===== config.mk =====
export PLATFORM = ihp-sg13g2
export DESIGN_NAME = sev_seg_scan_decoder
export DESIGN_NICKNAME = d
export VERILOG_FILES = /design/src/rtl/sev_seg_pkg.sv /design/src/rtl/sev_seg_pattern_decode.sv /design/src/rtl/sev_seg_scan_decoder.sv
export SDC_FILE = /design/constraint.sdc
export NUM_CORES = 1
export LEC_CHECK = 0
export BUFFER_PORTS_ARGS = -buffer_cell sg13g2_buf_2
export CAP_MARGIN = 10
export CORE_MARGIN = 20
export CORE_UTILIZATION = 62
export DETAILED_ROUTE_END_ITERATION = 8
export MAX_ROUTING_LAYER = Metal4
export PLACE_DENSITY = 0.9
export SLEW_MARGIN = 15
export SYNTH_ARGS = -nofsm -noshare
export SYNTH_HDL_FRONTEND = slang
export SYNTH_SLANG_ARGS = --single-unit

===== constraint.sdc =====
create_clock -name Clock -period 2.1 [get_ports Clock]
set_input_delay 0.42 -clock Clock [delete_from_list [all_inputs] [get_ports Clock]]
set_output_delay 0.42 -clock Clock [all_outputs]
set_load 0.01 [all_outputs]

===== src/rtl/sev_seg_pkg.sv =====
// Shared constants for the 7-segment readback decoder: active-low segment patterns,
// segment bit positions within seg[6:0] = {A,B,C,D,E,F,G}, and the scan FSM state type.
package sev_seg_pkg;

  localparam int SEG_W = 7;

  localparam int SEG_A = 6;
  localparam int SEG_B = 5;
  localparam int SEG_C = 4;
  localparam int SEG_D = 3;
  localparam int SEG_E = 2;
  localparam int SEG_F = 1;
  localparam int SEG_G = 0;

  localparam logic [SEG_W-1:0] PAT_0     = 7'b0000001;
  localparam logic [SEG_W-1:0] PAT_1     = 7'b1001111;
  localparam logic [SEG_W-1:0] PAT_2     = 7'b0010010;
  localparam logic [SEG_W-1:0] PAT_3     = 7'b0000110;
  localparam logic [SEG_W-1:0] PAT_4     = 7'b1001100;
  localparam logic [SEG_W-1:0] PAT_5     = 7'b0100100;
  localparam logic [SEG_W-1:0] PAT_6     = 7'b0100000;
  localparam logic [SEG_W-1:0] PAT_7     = 7'b0001111;
  localparam logic [SEG_W-1:0] PAT_8     = 7'b0000000;
  localparam logic [SEG_W-1:0] PAT_9     = 7'b0000100;
  localparam logic [SEG_W-1:0] PAT_A     = 7'b0001000;
  localparam logic [SEG_W-1:0] PAT_B     = 7'b1100000;
  localparam logic [SEG_W-1:0] PAT_C     = 7'b0110001;
  localparam logic [SEG_W-1:0] PAT_D     = 7'b1000010;
  localparam logic [SEG_W-1:0] PAT_E     = 7'b0110000;
  localparam logic [SEG_W-1:0] PAT_F     = 7'b0111000;
  localparam logic [SEG_W-1:0] PAT_BLANK = 7'b1111111;

  typedef enum logic {
    ST_SCAN = 1'b0,
    ST_HOLD = 1'b1
  } scan_state_t;

endpackage


===== src/rtl/sev_seg_pattern_decode.sv =====
// Combinational active-low segment pattern -> {value, blank, invalid}.
// Hex letters A..F decode only when SEV_SEG_HEX_DECODE_EN is defined; otherwise they are invalid.
module sev_seg_pattern_decode
  import sev_seg_pkg::*;
(
  input  logic [SEG_W-1:0] seg,
  output logic [3:0]       value,
  output logic             blank,
  output logic             invalid
);

  always_comb begin
    value   = 4'd0;
    blank   = 1'b0;
    invalid = 1'b0;
    case (seg)
      PAT_0:     value = 4'd0;
      PAT_1:     value = 4'd1;
      PAT_2:     value = 4'd2;
      PAT_3:     value = 4'd3;
      PAT_4:     value = 4'd4;
      PAT_5:     value = 4'd5;
      PAT_6:     value = 4'd6;
      PAT_7:     value = 4'd7;
      PAT_8:     value = 4'd8;
      PAT_9:     value = 4'd9;
      PAT_BLANK: blank = 1'b1;
`ifdef SEV_SEG_HEX_DECODE_EN
      PAT_A:     value = 4'hA;
      PAT_B:     value = 4'hB;
      PAT_C:     value = 4'hC;
      PAT_D:     value = 4'hD;
      PAT_E:     value = 4'hE;
      PAT_F:     value = 4'hF;
`else
      PAT_A, PAT_B, PAT_C, PAT_D, PAT_E, PAT_F: invalid = 1'b1;
`endif
      default:   invalid = 1'b1;
    endcase
  end

endmodule


===== src/rtl/sev_seg_scan_decoder.sv =====
// Recovers digit values from a multiplexed active-low 7-segment bus and offers whole frames
// on a valid/ready handshake. Optional hex letter decode: SEV_SEG_HEX_DECODE_EN.
module sev_seg_scan_decoder
  import sev_seg_pkg::*;
#(
  parameter int NUM_DIGITS    = 4,
  parameter int STABLE_CYCLES = 8
) (
  input  logic                    Clock,
  input  logic                    nReset,
  input  logic                    SegA,
  input  logic                    SegB,
  input  logic                    SegC,
  input  logic                    SegD,
  input  logic                    SegE,
  input  logic                    SegF,
  input  logic                    SegG,
  input  logic [NUM_DIGITS-1:0]   DigitSel,
  output logic [4*NUM_DIGITS-1:0] FrameData,
  output logic [NUM_DIGITS-1:0]   FrameBlank,
  output logic [NUM_DIGITS-1:0]   FrameInvalid,
  output logic                    FrameValid,
  input  logic                    FrameReady,
  output logic                    Overrun
);

  localparam int IN_W  = NUM_DIGITS + SEG_W;
  localparam int CNT_W = $clog2(STABLE_CYCLES + 1);
  localparam logic [CNT_W-1:0] CNT_SAT = CNT_W'(STABLE_CYCLES);
  localparam logic [CNT_W-1:0] CNT_PRE = CNT_W'(STABLE_CYCLES - 1);

  logic [SEG_W-1:0]      seg_raw;
  logic [IN_W-1:0]       sync1, sync2, prev;
  logic [NUM_DIGITS-1:0] sel_s, slot_hit;
  logic [SEG_W-1:0]      seg_s;
  logic                  sel_onehot, same, stable_ok, capture;
  logic [CNT_W-1:0]      cnt;

  logic [3:0] dec_value;
  logic       dec_blank, dec_invalid;

  logic [4*NUM_DIGITS-1:0] sh_data, mg_data;
  logic [NUM_DIGITS-1:0]   sh_blank, mg_blank, sh_inv, mg_inv;
  logic [NUM_DIGITS-1:0]   mask, mask_merged;
  logic                    frame_done;

  scan_state_t state, state_nxt;
  logic        shadow_we, load_frame, frame_taken, set_ovr;

  always_comb begin
    seg_raw        = '0;
    seg_raw[SEG_A] = SegA;
    seg_raw[SEG_B] = SegB;
    seg_raw[SEG_C] = SegC;
    seg_raw[SEG_D] = SegD;
    seg_raw[SEG_E] = SegE;
    seg_raw[SEG_F] = SegF;
    seg_raw[SEG_G] = SegG;
  end

  always_ff @(posedge Clock or negedge nReset) begin
    if (!nReset) begin
      sync1 <= '0;
      sync2 <= '0;
      prev  <= '0;
    end else begin
      sync1 <= {DigitSel, seg_raw};
      sync2 <= sync1;
      prev  <= sync2;
    end
  end

  assign sel_s      = sync2[IN_W-1:SEG_W];
  assign seg_s      = sync2[SEG_W-1:0];
  assign slot_hit   = ~sel_s;
  assign sel_onehot = $onehot(slot_hit);
  assign same       = (sync2 == prev);
  assign stable_ok  = same && sel_onehot;
  // Fires on the edge the counter reaches saturation, so once per stable interval.
  assign capture    = stable_ok && (cnt == CNT_PRE);

  always_ff @(posedge Clock or negedge nReset) begin
    if (!nReset) begin
      cnt <= '0;
    end else if (!stable_ok) begin
      cnt <= '0;
    end else if (cnt != CNT_SAT) begin
      cnt <= cnt + 1'b1;
    end
  end

  sev_seg_pattern_decode u_decode (
    .seg     (seg_s),
    .value   (dec_value),
    .blank   (dec_blank),
    .invalid (dec_invalid)
  );

  // Shadow contents with the current capture folded in; feeds both shadow and frame loads.
  always_comb begin
    mg_data  = sh_data;
    mg_blank = sh_blank;
    mg_inv   = sh_inv;
    for (int i = 0; i < NUM_DIGITS; i++) begin
      if (slot_hit[i]) begin
        mg_data[4*i +: 4] = dec_value;
        mg_blank[i]       = dec_blank;
        mg_inv[i]         = dec_invalid;
      end
    end
  end

  assign mask_merged = mask | slot_hit;
  assign frame_done  = &mask_merged;

  always_ff @(posedge Clock or negedge nReset) begin
    if (!nReset) state <= ST_SCAN;
    else         state <= state_nxt;
  end

  always_comb begin
    state_nxt = state;
    case (state)
      ST_SCAN: if (capture && frame_done)      state_nxt = ST_HOLD;
      ST_HOLD: if (FrameValid && FrameReady)   state_nxt = ST_SCAN;
      default:                                 state_nxt = ST_SCAN;
    endcase
  end

  always_comb begin
    shadow_we   = 1'b0;
    load_frame  = 1'b0;
    frame_taken = 1'b0;
    set_ovr     = 1'b0;
    case (state)
      ST_SCAN: begin
        shadow_we  = capture;
        load_frame = capture && frame_done;
      end
      ST_HOLD: begin
        frame_taken = FrameValid && FrameReady;
        set_ovr     = capture;
      end
      default: ;
    endcase
  end

  always_ff @(posedge Clock or negedge nReset) begin
    if (!nReset) begin
      sh_data      <= '0;
      sh_blank     <= '0;
      sh_inv       <= '0;
      mask         <= '0;
      FrameData    <= '0;
      FrameBlank   <= '0;
      FrameInvalid <= '0;
      FrameValid   <= 1'b0;
      Overrun      <= 1'b0;
    end else begin
      if (shadow_we) begin
        sh_data  <= mg_data;
        sh_blank <= mg_blank;
        sh_inv   <= mg_inv;
        mask     <= load_frame ? '0 : mask_merged;
      end
      if (load_frame) begin
        FrameData    <= mg_data;
        FrameBlank   <= mg_blank;
        FrameInvalid <= mg_inv;
        FrameValid   <= 1'b1;
      end
      if (frame_taken) FrameValid <= 1'b0;
      if (set_ovr)     Overrun    <= 1'b1;
    end
  end

endmodule


# == After elaboration in Yosys (flattened, before gate mapping) ==
# Index checks and enable logic that the tools add are counted.
# op_classes
reduce_logical,8
addsub,4
n_bitwise,3
n_mux,27
n_eq_ne,15
# op_table
cell,n
one-hot mux 4 bit (9 select lines),1
two-way mux 4 bit,7
"== test 7 bit, second input constant",3
two-way mux 1 bit,18
"== test 7 x 3 -> 1 bit, second input constant",2
"== test 7 x 6 -> 1 bit, second input constant",2
== test 11 bit,1
OR reduction 11 bit,1
"== test 7 x 1 -> 1 bit, second input constant",1
"== test 7 x 4 -> 1 bit, second input constant",1
"== test 7 x 5 -> 1 bit, second input constant",1
logical NOT 7 bit,1
adder 1 x 1 -> 2 bit,2
"adder 4 x 1 -> 4 bit, second input constant",1
"== test 4 x 3 -> 1 bit, second input constant",1
logical AND 1 bit,4
"inequality test 4 bit, second input constant",1
inverter 4 bit,1
OR 4 bit,1
AND reduction 4 bit,1
adder 2 x 2 -> 3 bit,1
"== test 3 x 1 -> 1 bit, second input constant",1
"inequality test 2 x 1 -> 1 bit, second input constant",1
one-hot mux 1 bit (2 select lines),1
2 further kinds,2
# word_totals
input_bits,14
word_cells,71
reg_bits,92
out_inout_bits,26

# == Depth between registers and ports, before layout ==
# Gate-level depths: netlist (run 1).
# logic_depth
word_depth,10
ltp_mapped,9
ltp_nobuf,6

# == Cells and area by module ==
# A second synthesis (run 1) with hierarchy kept.
# unflattened
cells_unflattened,269
area_unflattened_um2,7112.2
# by_module_without_submodules
module,instances,seq_area_each_um2,area_per_inst_um2,cells_per_inst
sev_seg_scan_decoder,1,4507.0,6796.7,239
sev_seg_pattern_decode,1,0.0,315.6,30

# == Worst setup path after synthesis (run 1) ==
# OpenSTA, ideal clock, no wires.
# synth_path
path_kind,register to register
start,register sync2[0]
end,register sh_data[13]
synth_period_minus_slack_ns,1.400
setup_ns,0.123
path_buffers,0
required_time_ns,1.977
t_arrival_ns,1.277
setup_slack_ns,0.700
stages_incl_launch_ff,7
cell_sequence,dfrbpq_1 -> xnor2_1 -> nand4_1 -> nor4_2 -> nand3_1 -> nor2_2 -> mux2_1
# synth_between
elab_chain_cells,4
elab_cells_between_ends,15
cone_classes,eq/ne: 9; mux: 3; reduce/logical: 3
# synth_lines
item,line_no,text
from (decl),sev_seg_scan_decoder.sv:33,"logic [IN_W-1:0] sync1, sync2, prev;"
from (signal assigned),sev_seg_scan_decoder.sv:68,sync2 <= sync1;
branches (longest 4 deep; another with one-hot mux 4 bit (9 select lines)),--,
to (signal assigned),sev_seg_scan_decoder.sv:161,sh_data <= mg_data;
to (decl),sev_seg_scan_decoder.sv:42,"logic [4*NUM_DIGITS-1:0] sh_data, mg_data;"
# Parallel ways; which one is timed is not known.
# A chain may end at the register's enable or synchronous reset.

# == Worst setup path after layout (run 1) ==
# layout_path
start,register sync2[5]
end,register FrameBlank[2]
# layout_between
elab_chain_cells,5
elab_cells_between_ends,8
cone_classes,eq/ne: 2; mux: 3; reduce/logical: 3
# layout_lines
item,line_no,text
== test 11 bit,sev_seg_scan_decoder.sv:77,assign same = (sync2 == prev);
logical AND 1 bit,sev_seg_scan_decoder.sv:78,assign stable_ok = same && sel_onehot;
logical AND 1 bit,sev_seg_scan_decoder.sv:80,assign capture = stable_ok && (cnt == CNT_PRE);
logical AND 1 bit,sev_seg_scan_decoder.sv:138,load_frame = capture && frame_done;
two-way mux 1 bit,sev_seg_scan_decoder.sv:135,case (state)
to (signal assigned),sev_seg_scan_decoder.sv:168,FrameBlank <= mg_blank;
to (decl),sev_seg_scan_decoder.sv:20,"output logic [NUM_DIGITS-1:0] FrameBlank,"
# Several ways; a longest one is shown, not always the timed one.

==> results of run 1 <==
-- final cells by class --
| cell class | count | share of cell area |
|---|---|---|
| inverters | 13 | 0.00907 |
| flip-flops and latches | 92 | 0.578 |
| clock buffers | 17 | 0.0502 |
| clock inverters | 4 | 0.00279 |
| multi-input cells | 215 | 0.279 |
| repair buffers | 77 | 0.0809 |
-- power by group through the flow --
stage | clock (mW) | sequential (mW) | combinational [mW]
finish | 0.995 | 2.39 | 0.101
global route | 1.07 | 2.39 | 0.111
CTS | 1.01 | 2.39 | 0.101
detailed placement | 0 | 2.42 | 0.100
global placement | 0 | 2.41 | 0.0940
floorplan | 0 | 2.42 | 0.0522
-- state kept, by name (all words and copies together), names as in the netlist, 11 cells and up --
register and flops:
sync2 11, FrameData 16, sh_data 16, prev 11
sync1 11
-- per-stage QoR --
stage               setup WS, ns  power, mW  instance area (sq um)
finish                     0.416       3.49                   7800
floorplan                  0.700       2.47                   6940
CTS                        0.431       3.50                   7800
detailed placement         0.439       2.52                   7390
global route               0.225       3.58                   7800
global placement           0.509       2.51                   7390
-- layout by cell type (no fill, tap or decap) --
cell,synthesis,layout
a221oi_1,1,1
a22oi_1,7,7
o21ai_1,37,37
nor2_1,22,22
a21oi_1,23,23
nor2_2,2,2
nand2b_1,17,17
nor4_2,1,1
buf_8,3,16
dfrbpq_1,92,92
nor2b_1,9,9
buf_1,8,37
and3_1,1,1
mux2_1,20,20
nand2_1,29,29
or4_1,1,1
nand4_1,5,5
buf_2,6,40
xor2_1,3,3
and2_1,3,3
inv_1,13,17
and4_1,1,1
buf_4,0,1
nor4_1,3,3
nor3_1,10,10
xnor2_1,10,10
or2_1,2,2
nand3b_1,1,1
a21o_1,1,1
nand3_1,6,6
-- worst paths after layout --
kind | end | slack [ns] | cells past startpoint
min in group asynchronous | cnt[3] | 0.33 | 1
max in group asynchronous | sh_data[15] | 1.22 | 3
worst min-delay path | sync1[5] | 0.17 | 1
worst max register to register | FrameBlank[2] | 0.42 | 8
worst max-delay path | FrameBlank[2] | 0.42 | 8
worst min register to register | sync2[4] | 0.19 | 0
-- kinds of logic after synthesis --
kind of cell	after synthesis	share of synthesized area
and+or+nand+nor	113	0.141
DFF	92	0.649
AOI/OAI and AO/OA	69	0.0933
buffers and inverters	30	0.0366
muxes	20	0.0523
xor gates and xnor gates	13	0.0272
-- layer usage --
metal | vias up | share of wire | track usage
Metal1 | 1386 | - | -
Metal2 | 1180 | 0.56 | 0.199
Metal3 | 78 | 0.39 | 0.104
Metal4 | 0 | 0.051 | 0.000433
Metal5 | - | 0 | -
-- critical path: stages (launching register included) --
cell and delay (ns):
dfrbpq_1 0.26, xnor2_1 0.13, nand4_1 0.14, nor4_2 0.29, nand4_1 0.19, buf_1 0.13, buf_1 0.12, buf_1 0.16
o21ai_1 0.12
==> summary.md, run 1 <==
| Metric | Value |
|---|---|
| Grt total ovfl | 0 |
| Tap Count | 0 |
| Clock Tree Root | buf_4 |
| Total die area | 0.0213 sq mm |
| Hold WS | 0.170 ns |
| DRC viols | 0 |
| Worst-path clk slew | 0.03 ns |
| DRT Pass-1 Iters | 4 |
| Sequential share of the synthesized area | 0.649 |
| Metal4 wire length | 556 um |
| Worst slew pin tran | 0.436 ns |
| Worst Skew | 0.00900 ns |
| YS warnings | 1 |
| Total track usage | 0.101 |
| Pwr Density | 447 mW/mm^2 |
| Top post-synthesis cells by area | dfrbpq_1 65%, mux2_1 5.2%, o21ai_1 4.8% |
| Number of antenna violations at the first check in global routing | 0 |
| Count leader, synth | dfrbpq_1 |
| WL final | 10800 um |
| Initial drt markers | 189 |
| Fillcell total | 455 |
| Final setup fails | 0 |
| RePlAce Congestion | 0.592 |
| Final number of max-transition violations | 0 |
| Leading area contributor after synthesis | dfrbpq_1 |
| Relative slew slack | 0.826 |
| Setup TNS Final | 0 ns |
| Hold Path Class | in -> reg |
| Metal2 WL | 6070 um |
| Sequential power share | 0.686 |
| VDD IR-drop max | 4.46 mV |
| Failing checks | fanout limit |
| Routed Antenna Nets | 0 |
| Commonest cells post-synth | 92 x dfrbpq_1, 37 x o21ai_1, 29 x nand2_1 |
| Hold-fix buffers, CTS | 0 |
| Number of top-level pins | 40 |
| Worst setup EP type | register |
| Routed vias/inst | 6.33 |
| Clock power frac | 0.285 |
| Critical path peak fanout | 8 |
| RSZ-0062 raised after global routing | false |
| Hold path startpoint | SegB |
| N_diodes | 0 |
| Site Rows | 27 |
| I/O Buffers | 39 |
| Detailed placement HPWL | 8160 um |
| Sequential cell area | 0.00451 sq mm |
| Psw | 0.494 mW |
| Die Y | 146 um |
| Multi-input gate area | 0.00218 sq mm |
| Number of synthesized register bits | 92 |
| H-tree levels | 4 |
| CTS tree | built |
| Largest net degree at the start of global routing | 17 |
| Area share of the largest cell type after synthesis | 0.649 |
| Cell area after synthesis | 0.00694 sq mm |
| Syn nets | 351 |
| Resize count post-CTS | 0 |
| # Max-Cap Violations | 0 |
| Share of cells above drive strength 1 | 0.144 |
| Metal3 wire length | 4220 um |
| Cells after Synth | 337 |
| Placed cells | 397 |
| Outcome | finished, violations left |
| First-pass GRT wire length | 17500 um |
| Max-fanout violation count | 1 |
| Final core utilization | 0.724 |
| Fmax | 594 MHz |
| Syn_area_per_cell | 20.6 sq um |
| Clock tree buffer depth | 2 |
| Vias in the first global route | 2655 |
| Setup bufs post-CTS | 0 |
| RR Startpoint | sync2[5] |
| Commonest register cell after synthesis | dfrbpq_1 |
| Fin cells | 418 |
| Worst Setup SP | sync2[5] |
| Period Utilization, post-route | 0.802 |
| CORE AREA | 0.0108 sq mm |
| P_int | 2.99 mW |
| Combinational share of power | 0.029 |
| Via count | 2644 |
| Switching Fraction | 0.142 |
| Pleak | 237 nW |
| Critical Path RT | 2.30 ns |
| Die X | 146 um |
| Inserted Clock Buffers | 17 |
| Post-synth cell types | 29 |
| Worst Setup Start Kind | register |
| CP Data Arrival Time | 1.88 ns |
| Critical path class | reg -> reg |
| Fin nets | 430 |
| Final hold violations | 0 |
| Clk sinks | 92 |
| Skew-Pair Late Insertion Delay | 0.34 ns |
| Final worst path period need | 1.68 ns |
| Layout area overhead | 12.4% |
| Wire length per cell | 25.9 um |
| Starting Density | 0.644 |
Note: power is estimated with default switching activity, not from simulation.
==> run 2, diff against run 1 <==
--- a/config.mk
+++ b/config.mk
@@ -5,13 +5,14 @@
 export SDC_FILE = /design/constraint.sdc
 export NUM_CORES = 1
 export LEC_CHECK = 0
+export ABC_AREA = 1
 export BUFFER_PORTS_ARGS = -buffer_cell sg13g2_buf_2
 export CAP_MARGIN = 10
 export CORE_MARGIN = 20
-export CORE_UTILIZATION = 62
+export CORE_UTILIZATION = 53
 export DETAILED_ROUTE_END_ITERATION = 8
 export MAX_ROUTING_LAYER = Metal4
-export PLACE_DENSITY = 0.9
+export PLACE_DENSITY = 0.81
 export SLEW_MARGIN = 15
 export SYNTH_ARGS = -nofsm -noshare
 export SYNTH_HDL_FRONTEND = slang
==> constraint.sdc (replaced) <==
create_clock -name Clock -period 1.5 [get_ports Clock]
set_input_delay 0.3 -clock Clock [delete_from_list [all_inputs] [get_ports Clock]]
set_output_delay 0.3 -clock Clock [all_outputs]
set_load 0.01 [all_outputs]
==> run 2 against run 1 <==
  * Synthesized cell count grew 36%
  * Largest cell class unchanged
  * The flow still finishes with violations (fanout limit)
  * Register-to-register slack worse by 0.29 ns
  * Clock power up 41%
  * Cell count increased by 32%
  * Largest power group unchanged
==> summary.md, run 2 <==
| Metric | Value |
|---|---|
| Outcome | finished, violations left (unchanged) |
| Failing checks | fanout limit (unchanged) |
| Compound-cell area share of the yosys netlist | 0.0528 (was 0.0933) |
| Sequential power share | 0.681 (was 0.686) |
| CTS tree | built (unchanged) |
| YS warnings | 1 (unchanged) |
| N_diodes | 0 (unchanged) |
| H-tree levels | 4 (unchanged) |
| Setup TNS Final | 0 ns (unchanged) |
| Worst Skew | 0.00515 ns (was 0.00900 ns) |
| I/O Buffers | 39 (unchanged) |
| Hold WS | 0.0477 ns (was 0.170 ns) |
| # Max-Cap Violations | 0 (unchanged) |
| Clk sinks | 92 (unchanged) |
| Final setup fails | 0 (unchanged) |
| Top post-synthesis cells by area | dfrbpq_1 59%, nand2_1 14%, o21ai_1 3.9% (was dfrbpq_1 65%, mux2_1 5.2%, o21ai_1 4.8%) |
| Worst slew pin tran | 0.267 ns (was 0.436 ns) |
| Final hold violations | 0 (unchanged) |
| Fin area | 0.00859 sq mm (was 0.00780 sq mm) |
| XOR/XNOR Fraction of Synth Area | 0.0247 (was 0.0272) |
| First-pass GRT wire length | 20400 um (was 17500 um) |
| Sequential share of the synthesized area | 0.591 (was 0.649) |
| Pleak | 392 nW (was 237 nW) |
| Fin cells | 551 (was 418) |
| Most used cell, CP | buf_2 (was buf_1) |
| Combinational share of power | 0.034 (was 0.029) |
| Initial drt markers | 192 (was 189) |
| Worst-path clk slew | 0.04 ns (was 0.03 ns) |
| P_int | 4.20 mW (was 2.99 mW) |
| Cells after Synth | 460 (was 337) |
| Detailed placement HPWL | 9740 um (was 8160 um) |
| Via count | 3182 (was 2644) |
| Area share of the largest cell type after synthesis | 0.591 (was 0.649) |
| CP max-delay cell | nor4_2 (unchanged) |
| Relative slew slack | 0.894 (was 0.826) |
| Critical Path RT | 1.72 ns (was 2.30 ns) |
| Routed Antenna Nets | 0 (unchanged) |
| Critical path class | reg -> reg (unchanged) |
| Hold Path Class | in -> reg (unchanged) |
| Vias in the first global route | 3286 (was 2655) |
| Inserted Clock Buffers | 17 (unchanged) |
| VDD IR-drop max | 13.8 mV (was 4.46 mV) |
| Number of top-level pins | 40 (unchanged) |
| Skew-Pair Late Insertion Delay | 0.34 ns (about the same) |
| Simple-gate area share of the yosys netlist | 0.261 (was 0.141) |
| CORE AREA | 0.0140 sq mm (was 0.0108 sq mm) |
| Largest family of logic cells by synthesized area | simple AND/OR/NAND/NOR gates (unchanged) |
| Leading area contributor after synthesis | dfrbpq_1 (unchanged) |
| Worst Setup SP | sync2[10] (was sync2[5]) |
| Pwr Density | 573 mW/mm^2 (was 447 mW/mm^2) |
| Placed cells | 529 (was 397) |
| Final worst path period need | 1.38 ns (was 1.68 ns) |
| RSZ-0062 raised after global routing | true (was false) |
| Grt total ovfl | 0 (unchanged) |
| Psw | 0.722 mW (was 0.494 mW) |
| Share of cells above drive strength 1 | 0.207 (was 0.144) |
| Worst setup EP type | register (unchanged) |
| Die X | 160 um (was 146 um) |
| CP max stage delay | 0.24 ns (was 0.29 ns) |
| Biggest regs | FrameData (16), sh_data (16) (unchanged) |
| Critical path cell sequence | buf_2 -> inv_8 -> nor2_2 -> nor4_2 -> nand4_1 -> buf_2 -> buf_1 -> nand2_1 -> nand2_2 (was xnor2_1 -> nand4_1 -> nor4_2 -> nand4_1 -> buf_1 -> buf_1 -> buf_1 -> o21ai_1) |
| RR Startpoint | sync2[10] (was sync2[5]) |
| Starting Density | 0.545 (was 0.644) |
| Wire length per cell | 22.9 um (was 25.9 um) |
| Commonest register cell after synthesis | dfrbpq_1 (unchanged) |
| Mux contribution to synthesized area | 0 (was 0.0523) |
| Number of antenna violations at the first check in global routing | 0 (unchanged) |
| Most common cell after layout, fill and taps aside | nand2_1 (was dfrbpq_1) |
| RePlAce Congestion | 0.602 (was 0.592) |
| Commonest cells post-synth | 145 x nand2_1, 92 x dfrbpq_1, 45 x inv_1 (was 92 x dfrbpq_1, 37 x o21ai_1, 29 x nand2_1) |
| Routed vias/inst | 5.77 (was 6.33) |
| Total die area | 0.0256 sq mm (was 0.0213 sq mm) |
| Number of synthesized register bits | 92 (unchanged) |
| Largest net degree at the start of global routing | 17 (unchanged) |
| CP Data Arrival Time | 1.60 ns (was 1.88 ns) |
| Total track usage | 0.0963 (was 0.101) |
| Cell area after synthesis | 0.00763 sq mm (was 0.00694 sq mm) |
| Hold path startpoint | DigitSel[1] (was SegB) |
| Site Rows | 31 (was 27) |
| Most frequent cells in the layout | 145 x nand2_1, 88 x dfrbpq_1, 49 x inv_1, 49 x buf_2, 37 x nor2_1 (was 92 x dfrbpq_1, 40 x buf_2, 37 x o21ai_1, 37 x buf_1, 29 x nand2_1) |
| Post-synth cell types | 26 (was 29) |
| Syn nets | 474 (was 351) |
| Count leader, synth | nand2_1 (was dfrbpq_1) |
| DRT Pass-1 Iters | 4 (unchanged) |
| Max-fanout violation count | 1 (unchanged) |
| Fmax | 727 MHz (was 594 MHz) |
| Worst Setup Start Kind | register (unchanged) |
| Layout area overhead | 12.7% (was 12.4%) |
| DRC viols | 0 (unchanged) |
| Fin nets | 563 (was 430) |
| Clock power frac | 0.285 (about the same) |
| Syn_area_per_cell | 16.6 sq um (was 20.6 sq um) |
| Tap Count | 0 (unchanged) |
| Clock tree buffer depth | 2 (unchanged) |
| Clock Tree Root | buf_4 (unchanged) |
| Switching Fraction | 0.147 (was 0.142) |
| Final number of max-transition violations | 0 (unchanged) |
| Period Utilization, post-route | 0.917 (was 0.802) |
| WL final | 12600 um (was 10800 um) |
| Critical path peak fanout | 8 (unchanged) |
| Die Y | 160 um (was 146 um) |
| Placed cell areas | 0.00814 sq mm (was 0.00739 sq mm) |
-- run 2: worst paths after layout --
kind,end,slack (ns),cells past startpoint
min in group asynchronous,FrameValid,0.26,2
setup reg to reg,FrameData[8],0.12,9
hold reg to reg,sync2[0],0.20,0
hold / removal,sync1[8],0.05,1
setup / recovery,FrameData[8],0.12,9
max in group asynchronous,mask[1],0.86,3
-- run 2: timing repair --
action                                  in CTS  in global routing
hold endpoints to repair                     0                  0
endpoints found under the setup margin       0                 38
gates resized for setup                      0                 11
setup buffers                                0                  1
hold buffers                                 0                  0
-- run 2: through the flow --
step | worst slack, ns | power, mW | utilization
after floorplan | 0.264 | 3.48 | -
final | 0.125 | 4.93 | 0.614
after CTS | 0.0587 | 4.95 | 0.611
after global placement | 0.114 | 3.54 | 0.581
after detailed placement | 0.0709 | 3.55 | 0.581
after global routing | -0.00662 | 5.05 | 0.614
-- run 2: power groups by stage --
stage / clock, mW / combinational [mW] / sequential (mW)
after floorplan: 0 / 0.101 / 3.38
after global placement: 0 / 0.162 / 3.38
after detailed placement: 0 / 0.166 / 3.38
after CTS: 1.43 / 0.168 / 3.35
after global routing: 1.51 / 0.187 / 3.36
final: 1.40 / 0.169 / 3.35
-- run 2: area by class of cell --
class	count	area, sq um
Timing Repair Buffer	83	762
Inverter	50	310
Fill cell	702	5410
Clock buffer	17	392
Clock inverter	4	21.8
Multi-Input combinational cell	305	2590
Sequential cell	92	4510
-- run 2: cell families (layout without fill, tap and decap cells) --
group | Yosys count | in the layout
buffers and inverters | 63 | 154
xor gates and xnor gates | 13 | 13
and+or+nand+nor | 248 | 248
DFF | 92 | 92
AOI/OAI and AO/OA | 44 | 44
-- run 2: per-layer routing --
layer | routed length (um) | global-route usage | up-vias
Metal1 | - | - | 1674
Metal2 | 6500 | 0.176 | 1432
Metal3 | 5680 | 0.109 | 76
Metal4 | 456 | 0 | 0
Metal5 | 0 | - | -
-- run 2: worst max-delay path: cells and delay by family (launching register included) --
family | cells | cell delay [ns]
buffers and inverters | 4 | 0.46
flip-flops | 1 | 0.21
AND/OR/NAND/NOR | 5 | 0.60
==> run 3, diff against run 2 <==
--- a/config.mk
+++ b/config.mk
@@ -9,10 +9,11 @@
 export BUFFER_PORTS_ARGS = -buffer_cell sg13g2_buf_2
 export CAP_MARGIN = 10
 export CORE_MARGIN = 20
-export CORE_UTILIZATION = 53
+export CORE_UTILIZATION = 58
 export DETAILED_ROUTE_END_ITERATION = 8
 export MAX_ROUTING_LAYER = Metal4
-export PLACE_DENSITY = 0.81
+export PLACE_DENSITY = 0.84
+export SKIP_LAST_GASP = 1
 export SLEW_MARGIN = 15
 export SYNTH_ARGS = -nofsm -noshare
 export SYNTH_HDL_FRONTEND = slang
==> constraint.sdc (replaced) <==
create_clock -name Clock -period 1.35 [get_ports Clock]
set_input_delay 0.27 -clock Clock [delete_from_list [all_inputs] [get_ports Clock]]
set_output_delay 0.27 -clock Clock [all_outputs]
set_load 0.01 [all_outputs]
==> run 3 against run 2 <==
  * The flow finishes with violations (fanout limit, setup timing)
  * Sequential share of layout area is 2.6 points lower
  * Die area is 6.5% lower
  * Global-route usage is 0.66 points higher
  * Setup slack worse by 0.14 ns
  * Critical endpoint is now sh_data[4]
==> summary.md, run 3 (synthesis gave the netlist of run 2 again) <==
| Metric | Value |
|---|---|
| P_int | 4.70 mW (was 4.20 mW) |
| Failing checks | fanout limit, setup timing (was fanout limit) |
| Sequential power share | 0.678 (was 0.681) |
| Die X | 155 um (was 160 um) |
| Sequential cell area | 0.00453 sq mm (was 0.00451 sq mm) |
| Largest net degree at the start of global routing | 17 (unchanged) |
| Total die area | 0.0239 sq mm (was 0.0256 sq mm) |
| Share of cells above drive strength 1 | 0.246 (was 0.207) |
| Fmax | 732 MHz (was 727 MHz) |
| Setup ws final | -0.0158 ns (was 0.125 ns) |
| RePlAce Congestion | 0.608 (was 0.602) |
| Critical Path RT | 1.55 ns (was 1.72 ns) |
| Most common cell after layout, fill and taps aside | nand2_1 (unchanged) |
| Critical path depth | 13 (was 9) |
| Skew-Pair Late Insertion Delay | 0.33 ns (was 0.34 ns) |
| Final core utilization | 0.723 (was 0.614) |
| Most frequent cells in the layout | 140 x nand2_1, 82 x dfrbpq_1, 60 x buf_2 (was 145 x nand2_1, 88 x dfrbpq_1, 49 x inv_1, 49 x buf_2, 37 x nor2_1) |
| Switching Fraction | 0.145 (was 0.147) |
| Relative slew slack | 0.909 (was 0.894) |
| Period Utilization, post-route | 1.01 (was 0.917) |
| Routed vias/inst | 5.66 (was 5.77) |
| Number of top-level pins | 40 (unchanged) |
| CORE AREA | 0.0125 sq mm (was 0.0140 sq mm) |
| CP max stage delay | 0.21 ns (was 0.24 ns) |
| Grt total ovfl | 0 (unchanged) |
| Worst Reg-to-Reg Cells | 13 (was 9) |
| Critical path class | reg -> reg (unchanged) |
| Worst-path clk slew | 0.03 ns (was 0.04 ns) |
| Worst Skew | 0.00225 ns (was 0.00515 ns) |
| Worst setup EP type | register (unchanged) |
| Final worst path period need | 1.37 ns (was 1.38 ns) |
| Via count | 3314 (was 3182) |
| Final setup fails | 2 (was 0) |
| Worst path top cell family by delay | simple AND/OR/NAND/NOR gates (unchanged) |
| Initial drt markers | 230 (was 192) |
| Tot Pwr | 5.50 mW (was 4.93 mW) |
| Vias in the first global route | 3271 (was 3286) |
| CP Data Arrival Time | 1.57 ns (was 1.60 ns) |
| CP max-delay cell | dfrbpq_2 (was nor4_2) |
| Starting Density | 0.609 (was 0.545) |
| Total track usage | 0.103 (was 0.0963) |
| RSZ-0062 raised after global routing | true (unchanged) |
| Clock tree buffer depth | 2 (unchanged) |
| Hold Path Class | in -> async (was in -> reg) |
| Pwr Density | 608 mW/mm^2 (was 573 mW/mm^2) |
| Clock Tree Root | buf_4 (unchanged) |
| Worst Setup Start Kind | register (unchanged) |
| Final number of max-transition violations | 0 (unchanged) |
| Site Rows | 29 (was 31) |
| Detailed placement HPWL | 9700 um (was 9740 um) |
| Outcome | finished, violations left (unchanged) |
| CTS tree | built (unchanged) |
| Wire length per cell | 21.9 um (was 22.9 um) |
| First-pass GRT wire length | 20000 um (was 20400 um) |
| Pleak | 282 nW (was 392 nW) |
| Routed Antenna Nets | 0 (unchanged) |
| Most used cell, CP | nand2_1 (was buf_2) |
| DRC viols | 0 (unchanged) |
| N_diodes | 0 (unchanged) |
| Critical path peak fanout | 8 (unchanged) |
| Layout area overhead | 18.7% (was 12.7%) |
| Fin nets | 597 (was 563) |
| Number of antenna violations at the first check in global routing | 0 (unchanged) |
| Setup TNS Final | -0.0171 ns (was 0 ns) |
| Worst slew pin tran | 0.229 ns (was 0.267 ns) |
| WL final | 12800 um (was 12600 um) |
| Tap Count | 0 (unchanged) |
| Worst Path Buf+Inv | 3 (was 4) |
| Clock power frac | 0.281 (was 0.285) |
| Combinational share of power | 0.041 (was 0.034) |
| Fin cells | 585 (was 551) |
| Critical path cell sequence | buf_1 -> nand2_1 -> nand2_1 -> nand2_1 -> nor2_2 -> nand2_2 -> nor2_2 -> nand2_2 -> nor2_2 -> buf_1 -> buf_8 -> nand2_1 -> o21ai_1 (was buf_2 -> inv_8 -> nor2_2 -> nor4_2 -> nand4_1 -> buf_2 -> buf_1 -> nand2_1 -> nand2_2) |
| # Max-Cap Violations | 0 (unchanged) |
| Max-fanout violation count | 1 (unchanged) |
| VDD IR-drop max | 9.48 mV (was 13.8 mV) |
| Die Y | 155 um (was 160 um) |
| Inserted Clock Buffers | 17 (unchanged) |
| Clk sinks | 92 (unchanged) |
| Psw | 0.800 mW (was 0.722 mW) |
| Placed cells | 543 (was 529) |
| Final hold violations | 0 (unchanged) |
| Multi-input gate area | 0.00263 sq mm (was 0.00259 sq mm) |
| DRT Pass-1 Iters | 4 (unchanged) |
| I/O Buffers | 39 (unchanged) |
| Biggest regs | FrameData (16), sh_data (16) (unchanged) |
| H-tree levels | 4 (unchanged) |
| Fillcell total | 538 (was 702) |
run 3: cell types whose count changed in the layout (fill, tap and decap cells not counted), sizes merged:
| cell | change |
|---|---|
| buf | +23 |
| dlygate4sd3 | +11 |
run 3: power groups by stage:
| stage | registers, mW | clock network, mW | logic, mW |
|---|---|---|---|
| global placement | 3.76 | 0 | 0.184 |
| finish | 3.73 | 1.55 | 0.225 |
| detailed placement | 3.76 | 0 | 0.193 |
| CTS | 3.72 | 1.58 | 0.194 |
| global route | 3.73 | 1.68 | 0.247 |
| floorplan | 3.76 | 0 | 0.112 |
run 3: final cells by class:
cell class / count / area share
multi-input cells: 305 / 0.290
clock buffers: 17 / 0.0433
repair buffers: 117 / 0.130
inverters: 50 / 0.0343
flip-flops and latches: 92 / 0.500
clock inverters: 4 / 0.00240
run 3: routing by layer:
| metal | global-route usage | vias up | wire (um) |
|---|---|---|---|
| Metal2 | 0.193 | 1482 | 6980 |
| Metal4 | 0 | 0 | 432 |
| Metal5 | - | - | 0 |
| Metal3 | 0.113 | 79 | 5380 |
| Metal1 | - | 1753 | - |
run 3: what timing repair did:
| action | CTS | global route |
|---|---|---|
| hold buffers | 0 | 11 |
| setup buffers | 0 | 10 |
| pin swaps | 3 | 14 |
| resized for setup | 4 | 34 |
| endpoints found under the hold margin | 0 | 11 |
| endpoints found under the setup margin | 16 | 53 |
run 3: through the flow:
step	hold slack [ns]	setup WS, ns	instance area, sq um
after floorplan	0.184	0.114	7630
after global placement	0.184	0.0217	8260
after detailed placement	0.184	-0.0210	8270
after CTS	0.00438	0.00226	8690
after global routing	0.136	-0.115	9060
final	0.181	-0.0158	9060
run 3: path summary, 6_finish.rpt:
check | start | endpoint | slack (ns)
max in group asynchronous | nReset | sync2[3] | 0.55
setup reg to reg | sync2[8] | sh_data[4] | -0.02
hold reg to reg | sync1[8] | sync2[8] | 0.19
setup / recovery | sync2[8] | sh_data[4] | -0.02
min in group Clock | sync1[8] | sync2[8] | 0.19
hold / removal | nReset | sh_data[5] | 0.18
